<file path="src/rtl/cpu_types_pkg.sv">
// Shared pipeline types: hazard-unit command encoding, register index and the
// latched control bundle with its capture-time sanitisation.
package cpu_types_pkg;

    typedef enum logic [1:0] {
        PIPE_NORMAL  = 2'b00,
        PIPE_STALL   = 2'b01,
        PIPE_FLUSH   = 2'b10,
        PIPE_ILLEGAL = 2'b11
    } pipe_state_t;

    typedef logic [4:0] regbits_t;

    typedef struct packed {
        logic     valid;
        logic     regwen;
        logic     memren;
        logic     memwen;
        logic     halt;
        regbits_t wsel;
    } ex_ctrl_t;

    // Non-writers and $0 publish wsel=0 so the hazard unit can never match them.
    function automatic ex_ctrl_t sanitize_ctrl(input logic valid, input logic regwen,
                                               input logic memren, input logic memwen,
                                               input logic halt, input regbits_t wsel);
        ex_ctrl_t c;
        c.valid  = valid;
        c.regwen = valid & regwen & (wsel != '0);
        c.wsel   = c.regwen ? wsel : '0;
        c.memren = valid & memren;
        c.memwen = valid & memwen;
        c.halt   = valid & halt;
        return c;
    endfunction

endpackage

</file>
<file path="src/rtl/id_ex_latch_if.sv">
// Decode/execute latch bundle: hazard command, decoded fields in, registered
// fields and debug counters out.
import cpu_types_pkg::*;

interface id_ex_latch_if #(
    parameter int PAYLOAD_W = 128,
    parameter int CNT_W     = 16
);
    pipe_state_t            de_state;
    logic                   in_valid;
    regbits_t               in_wsel;
    logic                   in_regwen;
    logic                   in_memren;
    logic                   in_memwen;
    logic                   in_halt;
    logic [PAYLOAD_W-1:0]   in_payload;
    logic                   cnt_clr;

    logic                   ex_valid;
    regbits_t               ex_wsel;
    logic                   ex_regwen;
    logic                   ex_memren;
    logic                   ex_memwen;
    logic                   ex_halt;
    logic [PAYLOAD_W-1:0]   ex_payload;
    logic [CNT_W-1:0]       stall_cnt;
    logic [CNT_W-1:0]       flush_cnt;
    logic                   state_err;

    modport master (
        output de_state, in_valid, in_wsel, in_regwen, in_memren, in_memwen,
               in_halt, in_payload, cnt_clr,
        input  ex_valid, ex_wsel, ex_regwen, ex_memren, ex_memwen, ex_halt,
               ex_payload, stall_cnt, flush_cnt, state_err
    );

    modport slave (
        input  de_state, in_valid, in_wsel, in_regwen, in_memren, in_memwen,
               in_halt, in_payload, cnt_clr,
        output ex_valid, ex_wsel, ex_regwen, ex_memren, ex_memwen, ex_halt,
               ex_payload, stall_cnt, flush_cnt, state_err
    );
endinterface

</file>
<file path="src/rtl/sat_counter.sv">
// Saturating event counter with synchronous clear that beats increment.
module sat_counter #(
    parameter int W = 16
) (
    input  logic         CLK,
    input  logic         nRST,
    input  logic         inc,
    input  logic         clr,
    output logic [W-1:0] cnt
);
    logic [W-1:0] cnt_d, cnt_q;

    always_comb begin
        cnt_d = cnt_q;
        if (clr)
            cnt_d = '0;
        else if (inc && (cnt_q != '1))
            cnt_d = cnt_q + 1'b1;
    end

    always_ff @(posedge CLK or negedge nRST) begin
        if (!nRST) cnt_q <= '0;
        else       cnt_q <= cnt_d;
    end

    assign cnt = cnt_q;
endmodule

</file>
<file path="src/rtl/id_ex_latch.sv">
// Decode/execute pipeline register: advance, hold or squash per hazard command,
// plus stall/flush event counters and a sticky illegal-command flag.
import cpu_types_pkg::*;

module id_ex_latch #(
    parameter int PAYLOAD_W = 128,
    parameter int CNT_W     = 16
) (
    input  logic          CLK,
    input  logic          nRST,
    id_ex_latch_if.slave  bus
);
    ex_ctrl_t             ctrl_d, ctrl_q;
    logic [PAYLOAD_W-1:0] payload_d, payload_q;
    logic                 state_err_d, state_err_q;
    logic                 stall_inc, flush_inc;

    always_comb begin
        ctrl_d      = ctrl_q;
        payload_d   = payload_q;
        state_err_d = state_err_q | (bus.de_state == PIPE_ILLEGAL);
        case (bus.de_state)
            PIPE_NORMAL: begin
                ctrl_d    = sanitize_ctrl(bus.in_valid, bus.in_regwen, bus.in_memren,
                                          bus.in_memwen, bus.in_halt, bus.in_wsel);
                payload_d = bus.in_payload;
            end
            PIPE_FLUSH: begin
                ctrl_d    = '0;
                payload_d = '0;
            end
            default: ; // STALL and the illegal code both hold
        endcase
    end

    always_ff @(posedge CLK or negedge nRST) begin
        if (!nRST) begin
            ctrl_q      <= '0;
            payload_q   <= '0;
            state_err_q <= 1'b0;
        end else begin
            ctrl_q      <= ctrl_d;
            payload_q   <= payload_d;
            state_err_q <= state_err_d;
        end
    end

    // Re-flushing a bubble is not a squashed instruction.
    assign stall_inc = (bus.de_state == PIPE_STALL);
    assign flush_inc = (bus.de_state == PIPE_FLUSH) & ctrl_q.valid;

    sat_counter #(.W(CNT_W)) u_stall_cnt (
        .CLK(CLK), .nRST(nRST), .inc(stall_inc), .clr(bus.cnt_clr), .cnt(bus.stall_cnt)
    );

    sat_counter #(.W(CNT_W)) u_flush_cnt (
        .CLK(CLK), .nRST(nRST), .inc(flush_inc), .clr(bus.cnt_clr), .cnt(bus.flush_cnt)
    );

    assign bus.ex_valid   = ctrl_q.valid;
    assign bus.ex_wsel    = ctrl_q.wsel;
    assign bus.ex_regwen  = ctrl_q.regwen;
    assign bus.ex_memren  = ctrl_q.memren;
    assign bus.ex_memwen  = ctrl_q.memwen;
    assign bus.ex_halt    = ctrl_q.halt;
    assign bus.ex_payload = payload_q;
    assign bus.state_err  = state_err_q;
endmodule

</file>
<file path="src/flat_wrapper.sv">
// flat-port wrapper written by rule: the top's interface ports become plain ports
module id_ex_latch_flat 
#(
    parameter int PAYLOAD_W = 128,
    parameter int CNT_W     = 16
)
  (CLK, nRST, bus_de_state, bus_in_valid, bus_in_wsel, bus_in_regwen, bus_in_memren, bus_in_memwen, bus_in_halt, bus_in_payload, bus_cnt_clr, bus_ex_valid, bus_ex_wsel, bus_ex_regwen, bus_ex_memren, bus_ex_memwen, bus_ex_halt, bus_ex_payload, bus_stall_cnt, bus_flush_cnt, bus_state_err);
  id_ex_latch_if #(.PAYLOAD_W(PAYLOAD_W), .CNT_W(CNT_W)) bus_i ();
  input  logic CLK;
  input  logic nRST;
  input wire logic [$bits(bus_i.de_state)-1:0] bus_de_state;
  input wire logic [$bits(bus_i.in_valid)-1:0] bus_in_valid;
  input wire logic [$bits(bus_i.in_wsel)-1:0] bus_in_wsel;
  input wire logic [$bits(bus_i.in_regwen)-1:0] bus_in_regwen;
  input wire logic [$bits(bus_i.in_memren)-1:0] bus_in_memren;
  input wire logic [$bits(bus_i.in_memwen)-1:0] bus_in_memwen;
  input wire logic [$bits(bus_i.in_halt)-1:0] bus_in_halt;
  input wire logic [$bits(bus_i.in_payload)-1:0] bus_in_payload;
  input wire logic [$bits(bus_i.cnt_clr)-1:0] bus_cnt_clr;
  output wire logic [$bits(bus_i.ex_valid)-1:0] bus_ex_valid;
  output wire logic [$bits(bus_i.ex_wsel)-1:0] bus_ex_wsel;
  output wire logic [$bits(bus_i.ex_regwen)-1:0] bus_ex_regwen;
  output wire logic [$bits(bus_i.ex_memren)-1:0] bus_ex_memren;
  output wire logic [$bits(bus_i.ex_memwen)-1:0] bus_ex_memwen;
  output wire logic [$bits(bus_i.ex_halt)-1:0] bus_ex_halt;
  output wire logic [$bits(bus_i.ex_payload)-1:0] bus_ex_payload;
  output wire logic [$bits(bus_i.stall_cnt)-1:0] bus_stall_cnt;
  output wire logic [$bits(bus_i.flush_cnt)-1:0] bus_flush_cnt;
  output wire logic [$bits(bus_i.state_err)-1:0] bus_state_err;
  assign bus_i.de_state = bus_de_state;
  assign bus_i.in_valid = bus_in_valid;
  assign bus_i.in_wsel = bus_in_wsel;
  assign bus_i.in_regwen = bus_in_regwen;
  assign bus_i.in_memren = bus_in_memren;
  assign bus_i.in_memwen = bus_in_memwen;
  assign bus_i.in_halt = bus_in_halt;
  assign bus_i.in_payload = bus_in_payload;
  assign bus_i.cnt_clr = bus_cnt_clr;
  assign bus_ex_valid = bus_i.ex_valid;
  assign bus_ex_wsel = bus_i.ex_wsel;
  assign bus_ex_regwen = bus_i.ex_regwen;
  assign bus_ex_memren = bus_i.ex_memren;
  assign bus_ex_memwen = bus_i.ex_memwen;
  assign bus_ex_halt = bus_i.ex_halt;
  assign bus_ex_payload = bus_i.ex_payload;
  assign bus_stall_cnt = bus_i.stall_cnt;
  assign bus_flush_cnt = bus_i.flush_cnt;
  assign bus_state_err = bus_i.state_err;
  id_ex_latch #(.PAYLOAD_W(PAYLOAD_W), .CNT_W(CNT_W)) u_core (.CLK(CLK), .nRST(nRST), .bus(bus_i));
endmodule
</file>
<file path="config.mk">
export PLATFORM = ihp-sg13g2
export DESIGN_NAME = id_ex_latch_flat
export DESIGN_NICKNAME = d
export VERILOG_FILES = /design/src/rtl/cpu_types_pkg.sv /design/src/rtl/id_ex_latch_if.sv /design/src/rtl/sat_counter.sv /design/src/rtl/id_ex_latch.sv /design/src/flat_wrapper.sv
export SDC_FILE = /design/constraint.sdc
export NUM_CORES = 1
export LEC_CHECK = 0
export BUFFER_PORTS_ARGS = -buffer_cell sg13g2_buf_2
export CAP_MARGIN = 20
export CORE_AREA = 20 20 182 185
export CTS_CLUSTER_DIAMETER = 200
export DETAILED_ROUTE_END_ITERATION = 12
export DIE_AREA = 0 0 202 205
export GPL_TIMING_DRIVEN = 0
export HOLD_SLACK_MARGIN = 0.12
export PLACE_DENSITY = 0.95
export RECOVER_POWER = 50
export SLEW_MARGIN = 10
export SYNTH_ARGS = -nofsm -noshare
export SYNTH_HDL_FRONTEND = slang
export SYNTH_SLANG_ARGS = --single-unit
</file>
<file path="constraint.sdc">
create_clock -name CLK -period 1.76 [get_ports CLK]
set_input_delay 0.176 -clock CLK [delete_from_list [all_inputs] [get_ports CLK]]
set_output_delay 0.176 -clock CLK [all_outputs]
set_load 0.02 [all_outputs]
</file>
<file path="ihp-sg13g2_excerpts/config.mk">
# Some lines of ihp-sg13g2/config.mk
# A value set with ?= is a default, which the design's own settings replace.
export DONT_USE_CELLS += \
sg13g2_lgcp_1 \
sg13g2_sighold \
sg13g2_slgcp_1 \
sg13g2_dfrbp_2
export IO_PLACER_V ?= Metal2
export IO_PLACER_H ?= Metal3
export MIN_ROUTING_LAYER    ?= Metal2
export MAX_ROUTING_LAYER    ?= Metal5
</file>
<file path="ihp-sg13g2_excerpts/tech.lef">
# Some lines of ihp-sg13g2/lef/sg13g2_tech.lef
LAYER Metal2
  TYPE ROUTING ;
  DIRECTION VERTICAL ;
  PITCH 0.48 ;
  WIDTH 0.20 ;
END Metal2
LAYER Metal3
  TYPE ROUTING ;
  DIRECTION HORIZONTAL ;
  PITCH 0.42 ;
  WIDTH 0.20 ;
END Metal3
LAYER Metal4
  TYPE ROUTING ;
  DIRECTION VERTICAL ;
  PITCH 0.48 ;
  WIDTH 0.20 ;
END Metal4
LAYER Metal5
  TYPE ROUTING ;
  DIRECTION HORIZONTAL ;
  PITCH 0.42 ;
  WIDTH 0.20 ;
END Metal5
# Some lines of ihp-sg13g2/lef/sg13g2_stdcell.lef
SITE CoreSite
  CLASS CORE ;
  SIZE 0.48 BY 3.78 ;
END CoreSite
</file>
<file path="ihp-sg13g2_excerpts/setRC.tcl">
# Some lines of ihp-sg13g2/setRC.tcl
# Resistance in kohm and capacitance in pF, per um of wire. Final timing uses extracted values instead.
set_layer_rc -layer Metal2 -resistance 2.53519E-03 -capacitance 1.69121E-04
set_layer_rc -layer Metal3 -resistance 1.54329E-03 -capacitance 1.82832E-04
set_layer_rc -layer Metal4 -resistance 6.31424E-04 -capacitance 1.66454E-04
set_layer_rc -layer Metal5 -resistance 6.84051E-04 -capacitance 8.57431E-05
set_wire_rc -signal -resistance 2.07259E-03 -capacitance 1.73072E-04
set_wire_rc -clock -resistance 2.48603E-03 -capacitance 1.44812E-04
</file>
<file path="ihp-sg13g2_excerpts/cells.lib">
/* Excerpt of the cell library that the flow read, with its values unchanged. Cells: for some kinds
   of gate, the type with the most total area after synthesis (run 1). It also covers part of the
   worst setup path after layout (run 1). Some of that path's arcs have their delay table, with only
   the index points near the path's slews and loads. Of an arc's conditions, only those that set its
   delay on the path are kept. Other cells, attributes and tables are omitted. */
/* ihp-sg13g2/lib/sg13g2_stdcell_typ_1p20V_25C.lib */
library (sg13g2_stdcell_typ_1p20V_25C) {
  delay_model : table_lookup;
  capacitive_load_unit (1,pf);
  leakage_power_unit : "1pW";
  time_unit : "1ns";
  voltage_unit : "1V";
  nom_temperature : 25;
  nom_voltage : 1.2;
  operating_conditions (sg13g2_stdcell_typ_1p20V_25C) {
    process : 1;
    temperature : 25;
    voltage : 1.2;
  }
  lu_table_template (TIMING_DELAY_7x7ds1) {
    variable_1 : input_net_transition;
    variable_2 : total_output_net_capacitance;
  }
  cell (sg13g2_buf_1) {
    area : 7.2576;
    cell_leakage_power : 110.317;
    pin (X) {
      direction : "output";
      function : "A";
      timing () {
        related_pin : "A";
        timing_sense : positive_unate;
        timing_type : combinational;
        cell_rise (TIMING_DELAY_7x7ds1) {
          index_1 ("0.0186, 0.0966, 0.174, 0.3294");
          index_2 ("0.001, 0.0234, 0.039, 0.0648, 0.108, 0.18");
          values ( \
            "0.0497009, 0.115315, 0.158891, 0.230819, 0.350969, 0.551218", \
            "0.0829743, 0.149228, 0.192875, 0.26469, 0.385024, 0.585176", \
            "0.103788, 0.170779, 0.214343, 0.286279, 0.406452, 0.606907", \
            "0.132908, 0.202704, 0.246186, 0.317797, 0.437829, 0.63809" \
          );
        }
      }
    }
    pin (A) {
      direction : "input";
      capacitance : 0.00226339;
    }
  }
  cell (sg13g2_buf_2) {
    area : 9.072;
    pin (X) {
      direction : "output";
      function : "A";
      timing () {
        related_pin : "A";
        timing_sense : positive_unate;
        timing_type : combinational;
        cell_rise (TIMING_DELAY_7x7ds1) {
          index_1 ("0.0186, 0.0966, 0.174");
          index_2 ("0.001, 0.0468");
          values ( \
            "0.0560683, 0.126202", \
            "0.0935084, 0.164723", \
            "0.117733, 0.190429" \
          );
        }
      }
    }
    pin (A) {
      direction : "input";
      capacitance : 0.00261926;
    }
  }
  cell (sg13g2_dfrbpq_1) {
    area : 48.9888;
    cell_leakage_power : 510.516;
    pin (Q) {
      direction : "output";
      function : "IQ";
    }
    pin (CLK) {
      direction : "input";
      capacitance : 0.00276968;
    }
    pin (D) {
      direction : "input";
      capacitance : 0.00141962;
    }
    pin (RESET_B) {
      direction : "input";
      capacitance : 0.00508666;
    }
    ff (IQ,IQN) {
      clear : "RESET_B'";
      clocked_on : "CLK";
      next_state : "D";
    }
  }
  cell (sg13g2_nand2_1) {
    area : 7.2576;
    pin (Y) {
      direction : "output";
      function : "!(A*B)";
      timing () {
        related_pin : "A";
        timing_sense : negative_unate;
        timing_type : combinational;
        cell_fall (TIMING_DELAY_7x7ds1) {
          index_1 ("0.0966, 0.174, 0.3294");
          index_2 ("0.001, 0.0234");
          values ( \
            "0.0529312, 0.165599", \
            "0.0657727, 0.201198", \
            "0.083334, 0.257155" \
          );
        }
      }
    }
    pin (A) {
      direction : "input";
      capacitance : 0.00288593;
    }
    pin (B) {
      direction : "input";
      capacitance : 0.00297812;
    }
  }
  cell (sg13g2_nand2b_1) {
    area : 9.072;
    cell_leakage_power : 128.618;
    pin (Y) {
      direction : "output";
      function : "!(!A_N*B)";
    }
    pin (A_N) {
      direction : "input";
      capacitance : 0.00224218;
    }
    pin (B) {
      direction : "input";
      capacitance : 0.00302537;
    }
  }
  cell (sg13g2_o21ai_1) {
    area : 9.072;
    cell_leakage_power : 126.64;
    pin (Y) {
      direction : "output";
      function : "!((A1+A2)*B1)";
      timing () {
        related_pin : "B1";
        timing_sense : negative_unate;
        timing_type : combinational;
        when : "(!A1 * A2)";
        cell_rise (TIMING_DELAY_7x7ds1) {
          index_1 ("0.0966, 0.174");
          index_2 ("0.001, 0.0234, 0.039");
          values ( \
            "0.049992, 0.147256, 0.200681", \
            "0.0625123, 0.18345, 0.241251" \
          );
        }
      }
    }
    pin (A1) {
      direction : "input";
      capacitance : 0.00337155;
    }
    pin (A2) {
      direction : "input";
      capacitance : 0.0033406;
    }
    pin (B1) {
      direction : "input";
      capacitance : 0.00320963;
    }
  }
}
</file>
# --- Word-level counts from Yosys, hierarchy flattened ---
# Cells that the tools add are included.
op_classes:
  add_sub_neg: 2
  eq_ne: 5
  n_mux: 7
  bitwise: 7
  reduce_logical: 7
ops:
  columns: ["cell", "count"]
  rows:
  - ["128-bit one-hot mux with 2 select lines", 1]
  - ["16-bit 2-to-1 mux", 4]
  - ["16-bit by 1-bit adder with 16-bit output, second input constant", 2]
  - ["16-bit != test, second input constant", 2]
  - ["10-bit one-hot mux with 2 select lines", 1]
  - ["1-bit AND", 6]
  - ["2-bit nonzero test", 3]
  - ["5-bit 2-to-1 mux", 1]
  - ["5-bit nonzero test", 1]
  - ["2-bit == test, second input constant", 2]
  - ["2-bit by 1-bit == test with 1-bit output, second input constant", 1]
  - ["1-bit logical AND", 2]
  - ["2-bit zero test", 1]
  - ["1-bit bitwise OR", 1]
totals:
  reg_bits: 171
  inputBits: 143
  output_inout_bits: 171
  word_cells: 38

# --- Depth between registers and ports, before layout ---
# Gate-level depths: netlist (run 1).
depth:
  ltp_word: 5
  ltp_mapped: 7
  depth_no_buf: 4

# --- By module ---
# A second synthesis (run 1) with hierarchy kept.
hier_totals:
  cells_unflattened: 783
  hier_area_um2: 13802.1
by_module_without_submodules:
  columns: ["module", "n_inst", "cells_per_inst", "area_each_um2", "seq_area_each_um2"]
  rows:
  - ["id_ex_latch", 1, 605, 10870.0, 6809.4]
  - ["sat_counter", 2, 89, 1466.0, 783.8]

# --- Least setup slack after synthesis (run 1) ---
# No wires, ideal clock.
synth_timing:
  path_kind: "flip-flop to flip-flop"
  start: "reg u_core.u_flush_cnt.cnt_q[3], in the netlist u_core.u_flush_cnt.cnt[3]"
  end: "reg u_core.u_flush_cnt.cnt_q[10], in the netlist u_core.u_flush_cnt.cnt[10]"
  setup_time_ns: 0.122
  arrival_ns: 1.033
  t_required_ns: 1.638
  slack_ns: 0.605
  path_stages_with_launch: 6
  path_buffers: 1
  period_less_slack_ns: 1.155
  path_cell_list: "dfrbpq_1 -> nand4_1 -> buf_1 -> or3_1 -> nor4_1 -> mux2_1"
synth_between:
  elab_chain_len: 3
  elab_cells_between_ends: 6
  cone_classes: "1 x add/sub; 1 x eq/ne; 2 x mux; 2 x reduce/logical"
synth_lines:
  columns: ["item", "line", "text"]
  rows:
  - ["from (decl)", "sat_counter.sv:11", "logic [W-1:0] cnt_d, cnt_q;"]
  - ["from (signal assigned)", "sat_counter.sv:23", "else cnt_q <= cnt_d;"]
  - ["16-bit by 1-bit adder with 16-bit output / 16-bit != test (equally long branches)", "sat_counter.sv:18, sat_counter.sv:17", null]
  - ["16-bit 2-to-1 mux / 1-bit logical AND (equally long branches)", "sat_counter.sv:17", "else if (inc && (cnt_q != '1))"]
  - ["16-bit 2-to-1 mux / 2-bit nonzero test (equally long branches)", null, null]
# Parallel ways exist; a longest one is shown, timed or not. The select of a mux whose other input is x is not followed.
# A chain may end at the register's enable or synchronous reset.

# --- Worst setup path after layout (run 1) ---
layout_timing:
  start: "in bus_de_state[0]"
  end: "reg u_core.payload_q[77], in the netlist u_core.bus.ex_payload[77]"
layout_between:
  elab_chain_len: 2
  elab_cells_between_ends: 4
  cone_classes: "1 x eq/ne; 1 x mux; 2 x reduce/logical"
layout_lines:
  columns: ["item", "line", "text"]
  rows:
  - ["from (decl)", "flat_wrapper.sv:11", "input wire logic [$bits(bus_i.de_state)-1:0] bus_de_state;"]
  - ["2-bit == test / 2-bit zero test (equally long branches)", "id_ex_latch.sv:22", "case (bus.de_state)"]
  - ["128-bit one-hot mux with 2 select lines / 2-bit nonzero test (equally long branches)", null, null]
  - ["to (signal assigned)", "id_ex_latch.sv:43", "payload_q <= payload_d;"]
  - ["to (decl)", "id_ex_latch.sv:14", "logic [PAYLOAD_W-1:0] payload_d, payload_q;"]
# Parallel ways exist; a longest one is shown, timed or not.

# --- The excerpt's cells in the synthesized netlist (run 1) ---
synth_cell_usage:
  columns: ["cell", "count", "total_area_um2"]
  rows:
  - ["dfrbpq_1", 171, 8377.1]
  - ["o21ai_1", 139, 1261.0]
  - ["nand2b_1", 130, 1179.4]
  - ["nand2_1", 146, 1059.6]
  - ["buf_1", 50, 362.9]
  - ["buf_2", 2, 18.1]
  - ["other types (22)", 168, 1681.7]
  - ["total", 806, 13939.8]

# --- Slew, load and delay along the final worst setup path (run 1) ---
# Loads are pin plus wire capacitance. Wire resistance can move a delay away from a plain table lookup.
layout_path_start:
  path_kind: "input port to flip-flop"
  port_arrival_ns: 0.1760
layout_arcs:
  columns: ["cell", "pins", "edge_in_out", "wire_delay_in_ns", "in_slew_ns", "fanout", "load_pF", "arc_delay_ns", "t_out_ns"]
  rows:
  - ["buf_2", "A to X", "rise to rise", 0.0001, 0.0001, 5, 0.0295, 0.0903, 0.2664]
  - ["buf_1", "A to X", "rise to rise", 0.0008, 0.0690, 3, 0.0306, 0.1568, 0.4240]
  - ["buf_1", "A to X", "rise to rise", 0.0005, 0.1308, 8, 0.0512, 0.2358, 0.6603]
  - ["buf_1", "A to X", "rise to rise", 0.0010, 0.2130, 3, 0.0236, 0.1792, 0.8405]
  - ["buf_1", "A to X", "rise to rise", 0.0001, 0.1034, 8, 0.0682, 0.2750, 1.1156]
  - ["buf_1", "A to X", "rise to rise", 0.0017, 0.2812, 3, 0.0146, 0.1656, 1.2829]
  - ["buf_1", "A to X", "rise to rise", 0.0001, 0.0724, 8, 0.0430, 0.1929, 1.4759]
  - ["nand2_1", "A to Y", "rise to fall", 0.0011, 0.1801, 1, 0.0176, 0.1680, 1.6450]
  - ["o21ai_1", "B1 to Y", "fall to rise", 0.0005, 0.1393, 1, 0.0081, 0.0917, 1.7372]
layout_path_end:
  arrival_ns: 1.7373
  t_required_ns: 1.9840
  slack_ns: 0.2467

==> results, run 1 <==
- The flow ran to the end, but the final reports show violations.
- The checks that failed: fanout limit.
- The sequential share of power is 51.8%.
- 0 antenna diodes ended up in the layout.
- The Metal4 wirelength from detailed routing is approximately 6.9 mm.
- The shortest period the worst path allows is about 1.5 ns.
- At the end of routability-driven placement, the weighted congestion stood at 0.627.
- The worst setup path is launched from an input pin.
- Clock skew on the completed layout was measured at 0.00289 ns.
- The mux contribution to synthesized area is 1.82%.
- The power per standard cell area is 517 nW/um2.
- For hold timing, the worst endpoint is u_core.bus.ex_wsel[4].
- The number of pins exceeding their max-slew limit in the final report is 0.
- The count of fill cells added during filler insertion is 840.
- The worst pin sits at a relative slew slack of 84.4%.
- Counting flops and latches in the post-synthesis netlist gives 171.
- The critical-path cell with the highest stage delay is buf_1.
- The die outline area is 41400 um2.
- The HPWL reported at the end of detailed placement is 31.6 mm.
- During placement, the flow inserted port buffers numbering 310.
- The type of destination of the critical path is a flip-flop.
- The clock network fraction of design power is 37.9%.
- After clock tree synthesis, the clock-pin slew on the worst setup and hold paths is 0.03 ns.
- Across the VDD grid, the largest voltage drop is 16.1 mV.
- The most repeated library cell on the critical path is buf_1.
- The final cycle utilization of the critical path is a little under nine tenths.
- The cell type contributing the most total cell area after synthesis is dfrbpq_1.
- For this run, the number of Yosys warnings is 1.
- The total length of routed wires is 52.7 mm.
- The number of stages on the worst hold path is 5.
- The startpoint of the worst-slack reg-to-reg timing path is u_core.u_stall_cnt.cnt[3].
- The dominant register cell in the synthesized netlist is dfrbpq_1.
- The final core utilization is around 80%.
- Of the post-synthesis cell area, the dominant cell type holds 60.1%.
- The core region is 25700 um2.
- Compared with the post-synthesis result, the final layout area differs by 50.9%.
- The post-synthesis cell type count is 28.
- Across the placement rows, the number of tap cells is 0.
- The highest clock rate is 661 MHz.
- The signal on the critical path passes through buf_2, buf_1, buf_1, buf_1, buf_1, buf_1, buf_1, nand2_1, o21ai_1.
- Yosys instantiated no cell more often than dfrbpq_1.
- The die is 202 um wide.
- The power spent charging and discharging nets is 2.15 mW.
- The netlist area before placement is 13900 um2.
- The fraction of synthesized cell area in xor and xnor cells is 0%.
- For this run, the total global-route usage over all layers was measured as 16.5%.
- At the worst endpoint, the required time is 1.98 ns.
- Detailed routing placed a total of just over 20 mm of wire on Metal3.
- The residual antenna-violating net count after detailed routing is 0.
- The post-route Metal2 wirelength is 25.3 mm.
- Cells with a size suffix above 1 make up 19.1% of the layout.
- The clock latency reported for the late side of the worst-skew pair is 0.37 ns.
- The floorplan has between 40 and 50 rows.
- The via count is 9300.
- The die is 205 um tall.
- The mean instance size in the synthesized netlist is 17.3 um2.
- The cell at the root of the clock tree is buf_8.
- The count of endpoints failing hold in the final timing report is 0.
- Tracing the worst setup path back leads to its startpoint at bus_de_state[0].
- The worst hold slack is 0.156 ns.
- The leakage component of the power is 514 nW.
- In this run the deepest clock path goes through 3 buffers.
- The transition time at the pin with the least slew margin is 0.392 ns.
- The number of instances in the placed design is 1196.
- After detailed routing, the average wire length per cell comes to 37.7 um.
- By count the netlist is led by dfrbpq_1 (171), nand2_1 (146), o21ai_1 (139).
- The number of maximum-capacitance violations is 0.
- The CTS sink count is 171.
- Counting cells, the worst reg-to-reg path comes to 6.
- The endpoint of the worst register-to-register path is u_core.u_stall_cnt.cnt[12].
- The max-fanout violation count is 1.
- The initial core utilization is 54.3%.
- The H-tree depth is 5.
- Setup violations remaining at the end of the flow were counted as 0.
- TritonCTS built the clock tree.
- The total congestion overflow is 0.
- The number of cells produced by synthesis is between 800 and 900.
- The residual DRC count is 0.
- Dividing the detail-routed via count by the number of cells gives 6.65.
- Sorting the synthesized cells by area gives the leading types as dfrbpq_1 (60%), o21ai_1 (9.0%), nand2b_1 (8.5%).
- 314 I/O pins were placed.
- Summing the areas of all compound-gate instances in the mapped netlist gives between 10% and 20% of the synthesized area.
- The final layout net count is 1532.
- Once the clock tree was built, the setup fixing pass inserted 0 buffers.
- The worst hold path belongs to the class input pin to flip-flop.
- The proportion of synthesized chip area in sequential cells is 60.1%.
- The number of antenna violations at the first check in global routing is 0.
- The largest fanout on the critical path is 8.
- The critical path is of the input pin to flip-flop type.
- The setup check on the worst reg-to-reg path leaves a slack of 0.39 ns.
- After layout, the design draws a total of 10.9 mW.
- The data arrival time of the critical path is 1.74 ns.
- The design internal power is just under 9 mW.
- The clock buffer count from CTS is a little under 50.
- Entering global routing, the biggest net connects 17 pins.
- The main combinational cell family by area after synthesis is simple AND/OR/NAND/NOR gates.
- The starting DRC count in detailed routing is around 850.
- Before antenna repair, the detailed router went through 4 iterations.
- The final cell count without fillers is 1398.
- The fraction of power spent switching nets is 19.7%.
- The largest incremental delay on the critical path is 0.28 ns.
- Synthesis produced a netlist with a net count of 949.
- Setup repair after global routing left no endpoint under its margin.
- Of the total synthesized cell area, the portion taken by AND, OR, NAND and NOR gates is between 20% and 30%.
- The via count of the first global-routing pass came to around 8900.
- In this run, the combinational gates consume 10.3% of the power.
- The start point of the worst hold path is bus_in_regwen.
- The wire length of the first global-routing pass is 75.7 mm.
-- power groups by stage --
stage / registers, mW / logic (mW) / clock network, mW
finish: 5.63 / 1.13 / 4.12
global placement: 5.66 / 0.798 / 0
CTS: 5.62 / 1.09 / 4.01
floorplan: 5.77 / 0.245 / 0
global route: 5.64 / 1.18 / 4.25
detailed placement: 5.65 / 0.867 / 0
-- what timing repair did --
action	in CTS	in global routing
hold buffers	142	0
hold endpoints to repair	140	0
gates resized for setup	0	0
-- metrics by stage --
step | worst slack [ns] | setup TNS (ns) | instance area [um2]
after floorplan | 0.605 | 0 | 13900
after global placement | -0.731 | -113.89 | 16800
after detailed placement | 0.0758 | 0 | 17300
after CTS | 0.298 | 0 | 21200
after global routing | 0.157 | 0 | 21000
final | 0.247 | 0 | 21000
-- logic make-up (layout without fill, tap and decap cells) --
logic type / after synthesis / after routing
AND/OR/NAND/NOR: 374 / 374
buffers and inverters: 79 / 671
multiplexers: 14 / 14
flip-flops: 171 / 171
AO/OA/AOI/OAI: 168 / 168
-- cells in the final DEF (no fill, tap or decap), types with 2 or more instances in the layout --
cell type,netlist,final
nor4_2,2,2
and2_1,2,2
nand3b_1,3,3
nand3_1,5,5
buf_4,4,4
dlygate4sd3_1,0,142
and4_1,3,3
o21ai_1,139,139
a22oi_1,7,7
nand2_1,146,146
a21oi_1,19,19
buf_1,50,232
dfrbpq_1,171,171
nand2b_1,130,130
nand4_1,6,6
nor2_1,29,29
buf_2,2,210
buf_8,0,33
nor3_1,16,16
nor3_2,2,2
or3_1,4,4
nor4_1,10,10
buf_16,0,16
a21o_1,2,2
nor2b_1,13,13
inv_1,23,34
mux2_1,14,14
-- how the worst max path moves through the flow --
stage / end / slack [ns] / cells past startpoint
after global placement: u_core.bus.ex_payload[43] / -0.73 / 1
final: u_core.bus.ex_payload[77] / 0.25 / 9
after global routing: u_core.bus.ex_payload[54] / 0.16 / 9
after CTS: u_core.bus.ex_payload[41] / 0.30 / 9
after detailed placement: u_core.bus.ex_payload[83] / 0.08 / 9
after floorplan: u_core.u_flush_cnt.cnt[10] / 0.61 / 5
-- sequential cells by signal (all words and copies together), names as in the netlist --
signal / count
u_core.bus.ex_memwen: 1
u_core.bus.ex_valid: 1
u_core.bus.ex_regwen: 1
u_core.bus.ex_payload: 128
u_core.bus.state_err: 1
u_core.u_flush_cnt.cnt: 16
u_core.u_stall_cnt.cnt: 16
u_core.bus.ex_memren: 1
u_core.bus.ex_wsel: 5
u_core.bus.ex_halt: 1
-- per-layer routing --
layer   vias to the layer above  track usage (%)  share of wire, %
Metal1                     4002                -                 -
Metal2                     4471             43.2                48
Metal3                      803             22.3                39
Metal4                       24             3.66                13
Metal5                        -                0              0.24
-- cell type report --
| class | instances | area [um2] | area share [%] |
|---|---|---|---|
| timing repair buffer | 532 | 5530 | 26.3 |
| sequential | 171 | 8380 | 39.8 |
| inverter | 23 | 125 | 0.595 |
| buffer | 56 | 437 | 2.08 |
| clock inverter | 11 | 59.9 | 0.285 |
| multi-input combinational | 556 | 5000 | 23.8 |
| clock buffer | 49 | 1500 | 7.15 |
-- worst max-delay path, delay by kind of cell --
kind                   cells  cell delay [ns]
AO/OA/AOI/OAI              1             0.09
buffers and inverters      7             1.31
AND/OR/NAND/NOR            1             0.17
(Power assumes the default switching activity.)
==> run 2, diff against run 1 <==
- CELL_PAD_IN_SITES_DETAIL_PLACEMENT: unset -> 1
- CELL_PAD_IN_SITES_GLOBAL_PLACEMENT: unset -> 2
- CORE_AREA: 20 20 182 185 -> 20 20 224 227
- DIE_AREA: 0 0 202 205 -> 0 0 244 247
==> results, run 2 (synthesis results as in run 1) <==
- The H-tree depth is 5 (unchanged).
- The clock tree skew after final layout came to 0.00659 ns (+0.00370 ns).
- The flow ran to the end, but the final reports show violations.
- The cell area after placement is 17300 um2 (unchanged).
- The final cycle utilization of the critical path was 84.5% (-1.5 points).
- The residual antenna-violating net count after detailed routing is 0 (unchanged).
- The worst setup path is captured at a flip-flop.
- The max-fanout violation count came to 1 (unchanged).
- The worst hold path belongs to the class input pin to flip-flop.
- The worst register-to-register path begins at u_core.u_stall_cnt.cnt[4].
- The number of antenna violations at the first check in global routing is 0 (unchanged).
- The chip height is 247 um (+20%).
- The final worst-path setup slack is 0.273 ns (+0.0260 ns).
- The count of cells along the worst register-to-register path is 6 (unchanged).
- In the layout the commonest cells are buf_1 (228), buf_2 (215), dfrbpq_1 (171).
- The transition time at the pin with the least slew margin is 0.540 ns (+0.148 ns).
- The commonest non-fill, non-tap cell in the layout is buf_1.
- The clock-pin slew on the worst setup and hold paths is 0.03 ns (about the same).
- The routed length per placed instance was 35.5 um (-5.7%).
- The initial core utilization came to 33.6% (-21 points).
- Broken down by cell family, the worst path's largest delay share belongs to buffers and inverters.
- The maximum number of pins on one net before global-route repair is 17 (unchanged).
- The tightest slew margin relative to the limit is 78.5% (-5.9 points).
- The data arrival time of the critical path is 1.74 ns (about the same).
- The footprint of the multi-input gates is 5000 um2 (unchanged).
- The mean number of vias per cell is 5.79 (-13%).
- The number of stages on the worst hold path is 4 (-1).
- The count of endpoints failing hold in the final timing report is 0 (unchanged).
- The worst setup slack before clock tree synthesis is -0.0837 ns (-0.159 ns).
- Setup repair after global routing left no endpoint under its margin.
- The area used by sequential logic in the layout is 8380 um2 (unchanged).
- The antenna cell count is 0 (unchanged).
- The residual DRC count was 0 (unchanged).
- The number of instances in the placed design is 1196 (unchanged).
- The total iterations of the first detailed-routing run is 4 (unchanged).
- The CTS sink count was 171 (unchanged).
- The buffers plus inverters on the worst setup path came to 5 (-2).
- The count of pins on the block boundary came to 314 (unchanged).
- The via count is 8127 (-13%).
- The clock latency reported for the late side of the worst-skew pair was 0.37 ns (about the same).
- The core area is 41500 um2 (+62%).
- The total length of routed wires is 49.9 mm (-5.3%).
- Tracing the worst setup path back leads to its startpoint at bus_de_state[1].
- The worst supply voltage drop on vdd is 16.0 mV (-0.87%).
- The post-CTS resize count was 0 (unchanged).
- The critical path class is input pin to flip-flop.
- The final estimated routing congestion in global placement was 0.551 (-12%).
- From synthesis to final layout, the design area changed by 51.5%.
- The post-route cell area was 21100 um2 (+0.40%).
- The clock buffer count from CTS is 49 (unchanged).
- The final total negative setup slack is 0 ns (unchanged).
- The end point of the critical path is u_core.u_stall_cnt.cnt[12].
- The count of fill cells added during filler insertion is 2829 (+240%).
- The post-CTS setup-driven buffer insertion count was 0 (unchanged).
- The final reports fail on fanout limit.
- The highest clock rate is 672 MHz (+1.7%).
- The number of I/O port buffers came to 310 (unchanged).
- The signal on the critical path passes through dlygate4sd3_1, buf_1, nand3b_1, buf_4, or3_1, buf_4, buf_1, nor4_1, mux2_1.
- The final cell count without fillers is 1403 (+0.36%).
- The worst hold slack is 0.155 ns (-0.000883 ns).
- The HPWL reported at the end of detailed placement is 35.0 mm (+11%).
- The required time of the critical path is 2.01 ns (+0.03 ns).
- The power per standard cell area is 510 nW/um2 (-1.3%).
- The number of rows created at floorplan is 54 (+29%).
- The total global routing track utilization is 10.7% (-5.8 points).
- The cell at the root of the clock tree is buf_8.
- The wire length of the first global-routing pass is 71.9 mm (-5.0%).
- The number of maximum-capacitance violations is 0 (unchanged).
- The final layout net count was 1537 (+0.33%).
- The share of cells above drive strength 1 came to 19.3% (+0.22 points).
- The die outline area is 60300 um2 (+46%).
- The tap cell count is 0 (unchanged).
- The worst setup path is launched from an input pin.
- The flip-flop count of the largest register, all copies and words added is 128 (unchanged).
- The die boundary width is 244 um (+21%).
- The TritonCTS clock tree is built.
- The shortest period the worst path allows came to 1.49 ns (-0.0260 ns).
- The via count of the first global-routing pass is 8639 (-3.2%).
- The total setup violations reported at the end of the flow was 0 (unchanged).
- The flop-to-flop setup slack is 0.38 ns (about the same).
- The endpoint identified for the worst register-to-register timing path is u_core.u_stall_cnt.cnt[12].
- The leakage component of the power is 1300 nW (+150%).
- The total congestion overflow is 0 (unchanged).
- The cell depth of the worst setup path is 9 (unchanged).
- The number of pins exceeding their max-slew limit in the final report was 0 (unchanged).
- The critical-path cell with the highest stage delay is dlygate4sd3_1.
- The largest incremental delay on the critical path is 0.37 ns (+0.09 ns).
- The starting DRC count in detailed routing is 465 (-46%).
- The number of buffers between clock root and the deepest sink came to 3 (unchanged).
- The largest fanout on the critical path is 8 (unchanged).
## run 2: final cells by class
cell class | count | area share, %
Sequential cell | 171 | 39.7
Timing Repair Buffer | 537 | 26.6
Buffer | 56 | 2.05
Clock inverter | 11 | 0.284
Inverter | 23 | 0.593
Multi-Input combinational cell | 556 | 23.7
Clock buffer | 49 | 7.12
## run 2: tightest hold or removal path: stages
cell and delay, ns:
buf_2 0.09, nor2b_1 0.10, o21ai_1 0.09, nor2_1 0.03
## run 2: what timing repair did
item                       in CTS  in global routing
setup endpoints to repair       0                  0
hold endpoints to repair      141                  0
hold buffers                  147                  0
## run 2: worst min-delay path by stage
stage | from | end | slack (ns)
2_1_floorplan | nRST | u_core.bus.ex_halt | 0.27
3_3_place_gp | u_core.bus.state_err | u_core.bus.state_err | 0.27
3_5_place_dp | u_core.bus.state_err | u_core.bus.state_err | 0.28
4_1_cts | bus_de_state[0] | u_core.u_stall_cnt.cnt[0] | 0.13
5_1_grt | bus_de_state[0] | u_core.u_stall_cnt.cnt[0] | 0.16
6_report | bus_de_state[0] | u_core.u_stall_cnt.cnt[0] | 0.16
## run 2: routing by layer
| layer | vias up | part of all wire [%] | track usage [%] | wire length, um |
|---|---|---|---|---|
| Metal4 | 0 | 3.1 | 0.602 | 1530 |
| Metal1 | 4009 | - | - | - |
| Metal2 | 3974 | 55 | 27.9 | 27600 |
| Metal3 | 144 | 42 | 15.7 | 20700 |
| Metal5 | - | 0 | 0 | 0 |
## run 2: report_power, final
| group | internal, mW | switching (mW) |
|---|---|---|
| clock | 2.72 | 1.36 |
| combinational | 0.497 | 0.597 |
| sequential | 5.53 | 0.0841 |
## run 2: per-stage QoR
step	power [mW]	utilization, %
6_report	10.8	50.8
5_1_grt	11.1	50.8
4_1_cts	10.8	51.3
3_5_place_dp	6.53	41.7
3_3_place_gp	6.49	40.3
2_1_floorplan	6.02	-
==> run 3, diff against run 2 <==
- ABC_AREA: unset -> 1
- CORE_AREA: 20 20 224 227 -> 20 20 241 244
- DIE_AREA: 0 0 244 247 -> 0 0 261 264
- PLACE_DENSITY: 0.95 -> 0.87
- clock period: 1.76 -> 1.3 ns (I/O delays scaled with it)
==> results, run 3 <==
- The flow ran to the end, but the final reports show violations.
- The final reports fail on fanout limit, setup timing.
- The wire length of the first global-routing pass is 73.0 mm (+1.4%).
- The die boundary width is 261 um (+7.0%).
- The max-fanout violation count is 1 (unchanged).
- The total length of routed wires is 50.3 mm (+0.89%).
- The flip-flop count of the largest register, all copies and words added is 128 (unchanged).
- Summed over all instances, the cell type with the most area after synthesis is dfrbpq_1.
- The count of pins on the block boundary was 314 (unchanged).
- Setup repair after global routing could not meet its margin everywhere.
- The sum of Metal3 wire segment lengths after detailed routing is 21.3 mm (+3.2%).
- The final worst-path setup slack was -0.290 ns (-0.563 ns).
- The clock buffer count from CTS is 49 (unchanged).
- The number of maximum-capacitance violations is 0 (unchanged).
- The residual DRC count is 0 (unchanged).
- The TritonCTS clock tree is built.
- The post-synthesis cell type count was 20 (-29%).
- The mux contribution to synthesized area is 0% (-1.8 points).
- The shortest period the worst path allows is 1.59 ns.
- The number of cells produced by synthesis is 841 (+4.3%).
- The antenna cell count was 0 (unchanged).
- The tap cell count is 0 (unchanged).
- The proportion of synthesized chip area in sequential cells is 62.2% (+2.1 points).
- The number of rows created at floorplan is 58 (+7.4%).
- The number of nets in the synthesized netlist is 984 (+3.7%).
- The final layout net count is 1627 (+5.9%).
- The mean number of vias per cell is 5.52 (-4.7%).
- The critical-path cell with the highest stage delay is dfrbpq_2.
- The via count of the first global-routing pass is 8894 (+3.0%).
- Static timing analysis puts the maximum clock frequency at 629 MHz.
- The cell area after placement is 16800 um2 (-3.0%).
- The final total negative setup slack is -7.73 ns (-7.73 ns).
- In the layout the commonest cells are buf_1 (249), buf_2 (226), inv_1 (175), nand2_1 (175), dfrbpq_1 (163).
- The flop-to-flop setup slack is -0.29 ns (-0.67 ns).
- By count the netlist is led by nand2_1 (187), dfrbpq_1 (171), inv_1 (169).
- The commonest non-fill, non-tap cell in the layout is buf_1.
- The total congestion overflow is 0 (unchanged).
- The netlist area before placement is 13500 um2 (-3.4%).
- The area added between synthesis and finish is 58.9%.
- The final estimated routing congestion in global placement is 0.601 (+9.0%).
- Grouping stages by cell kind, the critical path spends the most delay in simple AND/OR/NAND/NOR gates.
- The share of cells above drive strength 1 was 22.5% (+3.2 points).
- The number of pins exceeding their max-slew limit in the final report came to 0 (unchanged).
- The chip height came to 264 um (+6.9%).
- The required time of the critical path is 1.55 ns (-0.46 ns).
- The number of antenna violations at the first check in global routing is 0 (unchanged).
- The cell at the root of the clock tree is buf_8.
- The H-tree depth was 5 (unchanged).
- The residual antenna-violating net count after detailed routing is 0 (unchanged).
- The largest incremental delay on the critical path is 0.20 ns (-0.17 ns).
- The fraction of synthesized cell area in xor and xnor cells was 0% (unchanged).
- The worst supply voltage drop on vdd is 11.6 mV (-27%).
- The total iterations of the first detailed-routing run was 5 (+1).
- The type of the tightest min-delay check is input pin to flip-flop.
- The die outline area is 68900 um2 (+14%).
- The post-route cell area came to 21400 um2 (+1.4%).
- Walking the worst path, the cells encountered are inv_4, nor3_2, nand4_1, buf_2, nor3_2, nand3_1, nor3_2, nand3_1, buf_4, nand2_2, buf_8, buf_16, nand3_1, nand2_1.
- The worst path uses 122% of the clock period.
- The transition time at the pin with the least slew margin is 0.286 ns (-0.253 ns).
- The total global routing track utilization came to 9.44% (-1.3 points).
- The mean instance size in the synthesized netlist was 16.0 um2 (-7.4%).
- In the post-synthesis netlist, the cell with the most instances is nand2_1.
- The core area is 48400 um2 (+17%).
- The buffers plus inverters on the worst setup path is 5 (unchanged).
- The kind of launch point of the worst setup path is a flip-flop.
- The number of register bits inferred by synthesis came to 171 (unchanged).
- The largest fanout on the critical path is 8 (unchanged).
- The CTS sink count is 171 (unchanged).
- By area the synthesized netlist is led by dfrbpq_1 (62%), nand2_1 (10%), o21ai_1 (9.4%).
- The tightest slew margin relative to the limit is 88.6% (+10 points).
- The main combinational cell family by area after synthesis is simple AND/OR/NAND/NOR gates.
- The critical path class is flip-flop to flip-flop.
- The number of buffers between clock root and the deepest sink is 3 (unchanged).
- The clock latency reported for the late side of the worst-skew pair is 0.37 ns (about the same).
- The number of I/O port buffers came to 311 (+0.32%).
- The post-route Metal2 wirelength came to 27.8 mm (+0.56%).
- The share of the synthesized area in the top cell type was 62.2% (+2.1 points).
- The initial core utilization is 27.8% (-5.7 points).
- The maximum number of pins on one net before global-route repair is 17 (unchanged).
- The clock tree skew after final layout is 0.00781 ns (+0.00122 ns).
- The number of warning messages in the yosys log came to 1 (unchanged).
- The starting DRC count in detailed routing is 383 (-18%).
- The count of fill cells added during filler insertion is 3432 (+21%).
- The post-synthesis compound-gate area fraction came to 9.94% (-1.2 points).
- The leakage component of the power is 1700 nW (+30%).
- The power per standard cell area is 684 nW/um2 (+34%).
- The clock-pin slew on the worst setup and hold paths is 0.03 ns (about the same).
- Among all flip-flop cells after synthesis, the most frequent one is dfrbpq_1.
- The routed length per placed instance is 33.6 um (-5.3%).
- The Metal4 wirelength from detailed routing came to 1.16 mm (-24%).
- The total setup violations reported at the end of the flow came to 33 (+33).
- The via count is 8255 (+1.6%).
- The count of endpoints failing hold in the final timing report is 0 (unchanged).
- The uppermost signal routing layer after detailed routing is Metal4.
- The simple-gate portion of the synthesized area is 18.4% (-4.5 points).
- The HPWL reported at the end of detailed placement came to 34.2 mm (-2.3%).
- The data arrival time of the critical path is 1.84 ns (+0.10 ns).
- The type of destination of the critical path is a flip-flop.
[run 3: cell count changes in the layout (fill, tap and decap cells not counted), moves of 8 or more]
cell / before / now
nor4_1: 10 / 0
mux2_1: 14 / 0
buf_2: 215 / 226
nor2b_1: 13 / 2
nand2b_1: 130 / 1
nand2_1: 146 / 175
inv_1: 34 / 175
dfrbpq_1: 171 / 163
dfrbpq_2: 0 / 8
a21oi_1: 19 / 3
nor3_2: 2 / 11
buf_1: 228 / 249
nand3_1: 5 / 44
nand2_2: 0 / 16
[run 3: worst reg2reg max path, stage by stage (launching register included)]
cell and delay (ns):
dfrbpq_2 0.20, inv_4 0.03, nor3_2 0.11, nand4_1 0.11, buf_2 0.11, nor3_2 0.11
nand3_1 0.14, nor3_2 0.13, nand3_1 0.11, buf_4 0.10, nand2_2 0.05, buf_8 0.09
buf_16 0.07, nand3_1 0.07, nand2_1 0.05
[run 3: cell families (layout without fill, tap and decap cells)]
kind of cell,after synthesis,in the layout
simple gates,311,311
buf+inv,212,866
compound gates,147,147
flops,171,171
[run 3: per-layer routing]
metal   track usage [%]  up-vias
Metal5                0        -
Metal4            0.241        0
Metal3             14.1      140
Metal2             24.6     4059
Metal1                -     4056
[run 3: worst paths after layout]
| kind | startpoint | endpoint | depth (start not counted) |
|---|---|---|---|
| max | u_core.u_flush_cnt.cnt[2] | u_core.u_flush_cnt.cnt[2] | 14 |
| min | bus_de_state[0] | u_core.bus.ex_regwen | 3 |
| max reg2reg | u_core.u_flush_cnt.cnt[2] | u_core.u_flush_cnt.cnt[2] | 14 |
| min reg2reg | u_core.bus.ex_payload[33] | u_core.bus.ex_payload[33] | 2 |
| max in group asynchronous | nRST | u_core.bus.ex_payload[5] | 6 |
| min in group asynchronous | nRST | u_core.bus.ex_wsel[4] | 2 |
[run 3: power breakdown]
part	internal, mW	switching [mW]
Sequential	7.50	0.115
Clock	3.70	1.91
Combinational	0.620	0.810
Total	11.8	2.84
[run 3: per-stage QoR]
step | setup slack, ns | power (mW) | util (%) | hold WS (ns) | cells
after floorplan | -0.276 | 8.11 | - | 0.227 | 841
after global placement | -1.38 | 8.75 | 33.7 | 0.273 | 1152
after detailed placement | -0.801 | 8.80 | 34.7 | 0.277 | 1222
after CTS | -0.323 | 14.7 | 44.2 | 0.125 | 1489
after global routing | -0.423 | 15.1 | 44.2 | 0.171 | 1495
final | -0.290 | 14.7 | 44.2 | 0.153 | 1495
[run 3: final cells by class]
class | count | area [um2] | share of cell area (%)
repair buffers | 592 | 6200 | 29.0
flip-flops and latches | 171 | 8390 | 39.2
plain buffers | 41 | 356 | 1.66
clock inverters | 11 | 59.9 | 0.280
multi-input cells | 458 | 3930 | 18.3
inverters | 171 | 954 | 4.46
clock buffers | 51 | 1520 | 7.09
[run 3: what timing repair did]
item                                    4_1_cts  5_1_grt
pin swaps                                    26       22
hold buffers                                147        0
setup buffers                                69       20
endpoints found under the setup margin       80       94
gates resized for setup                      37       31
endpoints found under the hold margin       141        0
